$ cat src/rtl/keypad_pkg.sv
// Shared definitions for the keypad debounce path.
//   kp_state_t : debouncer FSM states
//   KEYMAP     : 4x4 key matrix, indexed [row][col], giving the 4-bit hex code
package keypad_pkg;

    typedef enum logic [1:0] {
        IDLE       = 2'd0,
        DB_PRESS   = 2'd1,
        HELD       = 2'd2,
        DB_RELEASE = 2'd3
    } kp_state_t;

    // Row 3 is the odd one out: E 0 F D
    localparam logic [3:0] KEYMAP [0:3][0:3] = '{
        '{4'h1, 4'h2, 4'h3, 4'hA},
        '{4'h4, 4'h5, 4'h6, 4'hB},
        '{4'h7, 4'h8, 4'h9, 4'hC},
        '{4'hE, 4'h0, 4'hF, 4'hD}
    };

endpackage

$ cat src/rtl/keypad_keymap.sv
// Combinational key decoder: {row,col} of a closed key -> hex code.
//   row  in  2  row index
//   col  in  2  column index
//   code out 4  hex code from KEYMAP
module keypad_keymap
    import keypad_pkg::*;
(
    input  logic [1:0] row,
    input  logic [1:0] col,
    output logic [3:0] code
);

    assign code = KEYMAP[row][col];

endmodule

$ cat src/rtl/keypad_debouncer.sv
// Debounces scanner press/release, locks out other keys while one is held,
// pulses key_valid once per accepted key and keeps a two-digit history.
//   clk, reset              clock, async active-high reset
//   press, pressed_row/col  raw scanner outputs (synchronous to clk)
//   key_valid               one-cycle pulse on an accepted press
//   key_code                code of the most recently accepted key
//   digit_new, digit_old    display history (newest, previous)
//   key_held                high from acceptance until a debounced release
module keypad_debouncer
    import keypad_pkg::*;
#(
    parameter int DEBOUNCE_CYCLES = 50000,
    parameter int CNT_W           = $clog2(DEBOUNCE_CYCLES + 1)
) (
    input  logic       clk,
    input  logic       reset,
    input  logic       press,
    input  logic [1:0] pressed_row,
    input  logic [1:0] pressed_col,
    output logic       key_valid,
    output logic [3:0] key_code,
    output logic [3:0] digit_new,
    output logic [3:0] digit_old,
    output logic       key_held
);

    localparam logic [CNT_W-1:0] CNT_LAST = CNT_W'(DEBOUNCE_CYCLES - 1);

    kp_state_t        state_q, state_d;
    logic [CNT_W-1:0] cnt_q, cnt_d;
    logic [3:0]       cand_q, cand_d;       // {row,col} being debounced
    logic             key_valid_q, key_valid_d;
    logic [3:0]       key_code_q, key_code_d;
    logic [3:0]       digit_new_q, digit_new_d;
    logic [3:0]       digit_old_q, digit_old_d;
    logic             key_held_q, key_held_d;

    logic [3:0] cand_code;
    logic       match;
    logic       cnt_last;

    keypad_keymap u_keymap (
        .row  (cand_q[3:2]),
        .col  (cand_q[1:0]),
        .code (cand_code)
    );

    assign match    = press && ({pressed_row, pressed_col} == cand_q);
    assign cnt_last = (cnt_q == CNT_LAST);

    always_comb begin
        state_d     = state_q;
        cnt_d       = cnt_q;
        cand_d      = cand_q;
        key_valid_d = 1'b0;
        key_code_d  = key_code_q;
        digit_new_d = digit_new_q;
        digit_old_d = digit_old_q;
        key_held_d  = key_held_q;

        case (state_q)
            IDLE: begin
                if (press) begin
                    cand_d  = {pressed_row, pressed_col};
                    cnt_d   = '0;
                    state_d = DB_PRESS;
                end
            end
            DB_PRESS: begin
                if (!match) begin
                    // bounce or a different key: drop the candidate entirely
                    state_d = IDLE;
                end else if (cnt_last) begin
                    state_d     = HELD;
                    key_valid_d = 1'b1;
                    key_code_d  = cand_code;
                    digit_old_d = digit_new_q;
                    digit_new_d = cand_code;
                    key_held_d  = 1'b1;
                end else begin
                    cnt_d = cnt_q + CNT_W'(1);
                end
            end
            HELD: begin
                // any closure, even another key, just keeps us held
                if (!press) begin
                    state_d = DB_RELEASE;
                    cnt_d   = '0;
                end
            end
            DB_RELEASE: begin
                if (press) begin
                    // release bounce: back to held without a new event
                    state_d = HELD;
                    cnt_d   = '0;
                end else if (cnt_last) begin
                    state_d    = IDLE;
                    key_held_d = 1'b0;
                end else begin
                    cnt_d = cnt_q + CNT_W'(1);
                end
            end
            default: state_d = IDLE;
        endcase
    end

    always_ff @(posedge clk or posedge reset) begin
        if (reset) begin
            state_q     <= IDLE;
            cnt_q       <= '0;
            cand_q      <= '0;
            key_valid_q <= 1'b0;
            key_code_q  <= '0;
            digit_new_q <= '0;
            digit_old_q <= '0;
            key_held_q  <= 1'b0;
        end else begin
            state_q     <= state_d;
            cnt_q       <= cnt_d;
            cand_q      <= cand_d;
            key_valid_q <= key_valid_d;
            key_code_q  <= key_code_d;
            digit_new_q <= digit_new_d;
            digit_old_q <= digit_old_d;
            key_held_q  <= key_held_d;
        end
    end

    assign key_valid = key_valid_q;
    assign key_code  = key_code_q;
    assign digit_new = digit_new_q;
    assign digit_old = digit_old_q;
    assign key_held  = key_held_q;

endmodule

$ cat config.mk
export PLATFORM = ihp-sg13g2
export DESIGN_NAME = keypad_debouncer
export DESIGN_NICKNAME = d
export VERILOG_FILES = /design/src/rtl/keypad_pkg.sv /design/src/rtl/keypad_keymap.sv /design/src/rtl/keypad_debouncer.sv
export SDC_FILE = /design/constraint.sdc
export NUM_CORES = 1
export LEC_CHECK = 0
export ABC_AREA = 1
export BUFFER_PORTS_ARGS = -buffer_cell sg13g2_buf_4
export CAP_MARGIN = 10
export CORE_MARGIN = 22
export CORE_UTILIZATION = 52
export DETAILED_ROUTE_END_ITERATION = 10
export PLACE_DENSITY = 0.89
export SLEW_MARGIN = 20
export SYNTH_ARGS = -nofsm -noshare
export SYNTH_HDL_FRONTEND = slang
export SYNTH_HIERARCHICAL = 1
export SYNTH_SLANG_ARGS = --single-unit
$ cat constraint.sdc
create_clock -name clk -period 1.36 [get_ports clk]
set_clock_uncertainty 0.15 [all_clocks]
set_input_delay 0.068 -clock clk [delete_from_list [all_inputs] [get_ports clk]]
set_output_delay 0.068 -clock clk [all_outputs]
set_load 0.05 [all_outputs]
# --- After elaboration in Yosys (flattened, before gate mapping) ---
# Index checks and enable logic that the tools add are counted.
# W data, S select, Z words.
word_totals:
  reg_bits: 32
  in_bits: 7
  out_inout_bits: 14
  elab_cells: 60
op_classes:
  add_sub_neg: 1
  magnitude_cmp: 2
  n_eq_ne: 13
  muxes: 27
  n_bitwise: 2
  reduce_logical: 8
op_table:
  columns: ["op", "n"]
  rows:
  - ["$mux W16", 7]
  - ["$pmux W16 S4", 1]
  - ["$bmux W16 S2", 1]
  - ["$add A16 B1 Y16 const B", 1]
  - ["$eq A16 B16 Y1 const B", 1]
  - ["$mux W2", 6]
  - ["$ne A2 B2 Y1 const B", 6]
  - ["$bmux W4 S2", 1]
  - ["$mux W4", 2]
  - ["$pmux W2 S4", 1]
  - ["$mux W1", 7]
  - ["$ge A3 B3 Y1 const B", 2]
  - ["$ne A3 B3 Y1 const B", 2]
  - ["$not A2 Y3", 2]
  - ["$reduce_and A3 Y1", 2]
  - ["$reduce_and A5 Y1", 1]
  - ["$eq A2 B2 Y1 const B", 2]
  - ["$eq A4 B4 Y1", 1]
  - ["$reduce_and A4 Y1", 1]
  - ["$eq A2 B1 Y1 const B", 1]
  - ["$logic_not A2 Y1", 1]
  - ["$pmux W1 S2", 1]
  - ["$reduce_and A2 Y1", 1]
  - ["$reduce_bool A2 Y1", 1]
  - ["$logic_and A1 B1 Y1", 1]

# --- Logic depth before layout (Yosys ltp) ---
depth:
  ltp_word: 7
  depth_mapped: 11
  ltp_nobuf: 11

# --- Modules after synthesis ---
# The synthesis kept the hierarchy.
by_module_without_submodules:
  columns: ["mod", "n_inst", "cells_per_inst", "area_per_inst_um2", "seq_area_each_um2"]
  rows:
  - ["keypad_debouncer", 1, 178, 2890.3, 1567.6]
  - ["keypad_keymap", 1, 22, 188.7, 0.0]

# --- Worst setup path before layout ---
# OpenSTA, ideal clock, no wires.
synth_path:
  path_type: "register -> register"
  from: "reg cnt_q[0]"
  to: "reg digit_new_q[0], in the netlist digit_new[0]"
  setup_time_ns: 0.121
  arrival_time_ns: 1.109
  required_ns: 1.089
  path_slack_ns: -0.021
  path_stages_with_launch: 8
  n_path_buf: 1
  synth_period_minus_slack_ns: 1.381
  cell_sequence: "dfrbpq_1 -> nand3_1 -> nor2_2 -> nand2_2 -> nor4_2 -> nand2_2 -> buf_4 -> mux2_1"
synth_via:
  elab_chain_len: 2
synth_rtl:
  columns: ["item", "line", "text"]
  rows:
  - ["from (decl)", "keypad_debouncer.sv:30", "logic [CNT_W-1:0] cnt_q, cnt_d;"]
  - ["from (signal assigned)", "keypad_debouncer.sv:119", "cnt_q <= cnt_d;"]
  - ["$eq A16 B16 Y1", "keypad_debouncer.sv:49", "assign cnt_last = (cnt_q == CNT_LAST);"]
  - ["$reduce_and A3 Y1 (no source line)", null, null]
  - ["to (signal assigned)", "keypad_debouncer.sv:123", "digit_new_q <= digit_new_d;"]
  - ["to (decl)", "keypad_debouncer.sv:34", "logic [3:0] digit_new_q, digit_new_d;"]
# Every way passes these cells.
# A chain may end at the register's enable or synchronous reset.

# --- Final worst setup path ---
layout_path:
  from: "reg cnt_q[0]"
  to: "reg key_held_q, in the netlist key_held"
layout_via:
  elab_chain_len: 3
  word_cells_on_any_way: 4
  cone_classes: "3 x eq/ne; 1 x reduce/logical"
layout_rtl:
  columns: ["item", "line", "text"]
  rows:
  - ["$eq A16 B16 Y1 (*)", "keypad_debouncer.sv:49", null]
  - ["$ne A2 B2 Y1 (no source line)", null, null]
  - ["$reduce_and A5 Y1 (no source line) (*)", null, null]
  - ["to (signal assigned)", "keypad_debouncer.sv:125", "key_held_q <= key_held_d;"]
  - ["to (decl)", "keypad_debouncer.sv:36", "logic key_held_q, key_held_d;"]
# Every way passes the cells marked *; elsewhere a longest branch is shown, timed or not.

==> results <==
- The number of synthesis warnings is 4.
- The half-perimeter wire length after placement is between 3000 and 4000 um.
- Setup repair after global routing could not meet its margin everywhere.
- The initial utilization of the core area, before any placement, comes to 0.530.
- In the routed design, unresolved DRC markers number 0.
- The worst hold path terminates at cand_q[0]$_DFFE_PP0P_.
- In this design, the stage delay of the slowest critical-path cell is 0.20 ns.
- The first detailed-routing pass took 4 iterations.
- The well tap count is 0.
- The initialized floorplan defines 20 standard-cell rows.
- The antenna cell count is 0.
- The max-capacitance violation count is 0.
- The root buffer cell chosen for the clock tree is buf_4.
- The clock insertion delay at the later pin of the skew report is approximately 0.21 ns.
- The total of flip-flops plus latches after synthesis is 32.
- The critical path is of the reg2reg type.
- The overall fraction of global-route tracks in use is 0.0534.
- In the detailed route, the total length drawn on Metal4 is 279 um.
- Of the available clock period, the critical path in the final layout requires 1.08.
- Entering global routing, the biggest net connects 9 pins.
- The worst min-delay path class is in2reg.
- The combined area of the multi-input logic cells is 1390 um2.
- The number of hold violations in the final report was 0.
- The number of cells on the worst hold path is 3.
- STA classifies the critical path endpoint as a flop.
- Among all stages on the critical path, the largest delay is contributed by nor4_2.
- The count of vias placed by the detailed router is around 1,500.
- The share of the Yosys chip area taken by registers is 0.509.
- The number of antenna violations at the first check in global routing is 0.
- At the end of routability-driven placement, the weighted congestion stood at 0.470.
- STA classifies the critical path startpoint as a flop.
- The signal on the critical path passes through nand3_1 -> buf_2 -> nor2_2 -> nand2_2 -> nor4_2 -> buf_2 -> inv_4 -> buf_8 -> o21ai_1 -> nand2_1.
- Fill cells in the final layout number about 260.
- The final reports fail on negative setup slack.
- In the final layout, the share of cells above drive strength 1 is 0.286.
- The combined area of all synthesized cells is between 3000 and 4000 um2.
- The first global-routing pass estimated between 8000 and 9000 um of wire.
- The top fanout value on the critical path is 2.
- The cell repeated most along the worst path is buf_2.
- The post-detailed-route via-to-cell ratio is about 5.8.
- The total number of nets in the final design is 271.
- Setup violations remaining at the end of the flow were counted as 16.
- At the placement stage, the worst setup path has a slack of -0.0123 ns.
- The via count of the first global-routing pass is 1,448.
- At the worst endpoint, the required time is about 1.3 ns.
- For this design the static power due to leakage is roughly 150 nW.
- The power density of the placed cells is around 700 nW/um2.
- After detailed routing, the average wire length per cell comes to 21.7 um.
- The synthesized instance count is 200.
- Synthesis produced a netlist with a net count of between 200 and 250.
- Counting every sink on the clock net gives 32.
- The core region is between 5000 and 6000 um2.
- The number of port buffers is 20.
- The proportion of netlist area held by the largest area contributor is 0.509.
- The post-route total power is between 2 and 3 mW.
- The number of top-level design ports is 21.
- Data on the critical path arrives at its endpoint at 1.41 ns.
- Ranked by total cell area, the synthesized netlist is headed by dfrbpq_1 51%, nand2_1 6.6%, mux2_1 5.9%.
- The slew at the pin closest to its max-slew limit is about 0.26 ns.
- The total area of sequential cells is ~1600 um2.
- The dominant synthesized flop cell is dfrbpq_1.
- The final hold slack is between 0.02 and 0.025 ns.
- The total overflow left after global routing is 0.
- The kind of cell adding the most delay to the critical path is simple AND/OR/NAND/NOR gates.
- The startpoint identified for the worst register-to-register timing path is cnt_q[0]$_DFFE_PP0P_.
- The die width is approximately 120 um.
- The internal reg-to-reg setup slack is -0.11 ns.
- The number of buffers inserted during clock tree synthesis is 9.
- The largest vdd supply drop is 0.00721 V.
- The first routing iteration left 66 violations.
- TritonCTS built the clock tree.
- Summed over all layers, the routed wires come to between 5000 and 6000 um.
- The wire length on Metal2 is about 3200 um.
- The start point of the worst hold path is press.
- The post-route minimum period is approximately 1.5 ns.
- The total count of max-transition violations in the final report came to 0.
- The floorplan step defined a die boundary enclosing 14,600 um2.
- In the post-route analysis, the smallest setup slack over all paths is -0.107 ns.
- After detailed routing, the Metal3 layer carries 2220 um of wire.
- The end of the worst register-to-register path is key_held$_DFFE_PP0P_.
- The number of distinct library cells after synthesis is 23.
- The run finished, with violations left.
- The clock-pin slew on the worst setup and hold paths is about 0.030 ns.
- The maximum count of clock buffers along a single path is 2.
- The max-fanout violation count was 0.
- The floorplan step set the die height to around 120 um.
- Timing would allow up to 0.681 GHz.
- In this run the tightest slew margin relative to its limit is 0.897.
- The average instance area after synthesis is approximately 15 um2.
- The utilization after layout is 0.680.
- The area growth from synthesis to final layout is 28.2%.
- The combined buffer and inverter count along the critical path is 4.
- The leading cell type by number of instances after synthesis is dfrbpq_1.
- By count the netlist is led by 32 x dfrbpq_1, 28 x nand2_1, 26 x inv_1.
- The level count of the clock H-tree is 3.
- The remaining number of nets flagged by the antenna check after routing is 0.
- The largest total area in the synthesized netlist belongs to dfrbpq_1.
- The depth of the most critical reg-to-reg path is 10.
-- how the worst max path moves through the flow --
stage	from	end	slack, ns	cells after the start
2_1_floorplan	cnt_q[0]$_DFFE_PP0P_	digit_new[0]$_DFFE_PP0P_	0.008	7
3_3_place_gp	cnt_q[2]$_DFFE_PP0P_	cnt_q[15]$_DFFE_PP0P_	-0.04	9
3_5_place_dp	cnt_q[2]$_DFFE_PP0P_	cnt_q[15]$_DFFE_PP0P_	-0.01	9
4_1_cts	cand_q[2]$_DFFE_PP0P_	cnt_q[5]$_DFFE_PP0P_	0.0006	9
5_1_grt	cnt_q[0]$_DFFE_PP0P_	cnt_q[0]$_DFFE_PP0P_	-0.16	9
6_report	cnt_q[0]$_DFFE_PP0P_	key_held$_DFFE_PP0P_	-0.11	10
-- cell usage in the layout (no fill, tap or decap), types with 6 or more instances in the layout --
master,n
o21ai_1,13
inv_1,22
nand3_1,11
nor2b_1,7
nand2_1,20
nand2_2,10
xnor2_1,6
buf_4,30
a21oi_1,12
buf_1,26
dfrbpq_1,27
nor2_1,15
mux2_1,10
-- per-layer routing --
metal / GRT usage / up-vias / share of wire
Metal4: 0.000336 / 0 / 0.049
Metal5: 0 / - / 0
Metal2: 0.143 / 663 / 0.56
Metal3: 0.0791 / 51 / 0.39
Metal1: - / 794 / -
-- flip-flops by register name, indices dropped and copies added, names as in the netlist --
name and flops:
key_held 1, digit_old 4, digit_new 4, cnt_q 16, state_q 2, cand_q 4, key_valid 1
-- report_power, final --
group          internal, mW  switching, mW
Combinational         0.322          0.481
Sequential             1.46         0.0482
Clock                 0.241          0.201
Total                  2.02          0.731
-- worst reg2reg max path, stage by stage (launching register included) --
cell and delay [ns]:
dfrbpq_2 0.19, nand3_1 0.14, buf_2 0.13, nor2_2 0.07, nand2_2 0.06, nor4_2 0.20
buf_2 0.15, inv_4 0.03, buf_8 0.07, o21ai_1 0.09, nand2_1 0.06
-- layout make-up --
class | instances | share of cell area
inverters | 27 | 0.0405
multi-input cells | 134 | 0.352
clock buffers | 9 | 0.0331
repair buffers | 60 | 0.175
flip-flops and latches | 32 | 0.400
-- metrics by stage --
step / area, um2 / std cells / setup TNS (ns)
floorplan: 3080 / 200 / 0
global placement: 3470 / 235 / -0.0361
detailed placement: 3470 / 235 / -0.0123
CTS: 3700 / 251 / 0
global route: 3950 / 262 / -2.16
finish: 3950 / 262 / -1.10
-- logic make-up after synthesis --
| family | synth area share |
|---|---|
| AND/OR/NAND/NOR | 0.247 |
| buffers and inverters | 0.0672 |
| flip-flops | 0.509 |
| AO/OA/AOI/OAI | 0.0796 |
| multiplexers | 0.0589 |
| XOR/XNOR | 0.0377 |
-- what timing repair did --
action / in CTS / in global routing
pin swaps: 1 / 12
hold buffers: 5 / 0
resized for setup: 0 / 41
endpoints found under the hold margin: 5 / 0
setup buffers: 2 / 11
cloned: 0 / 0
setup endpoints to repair: 1 / 27
Power figures use the tool's default switching activity.
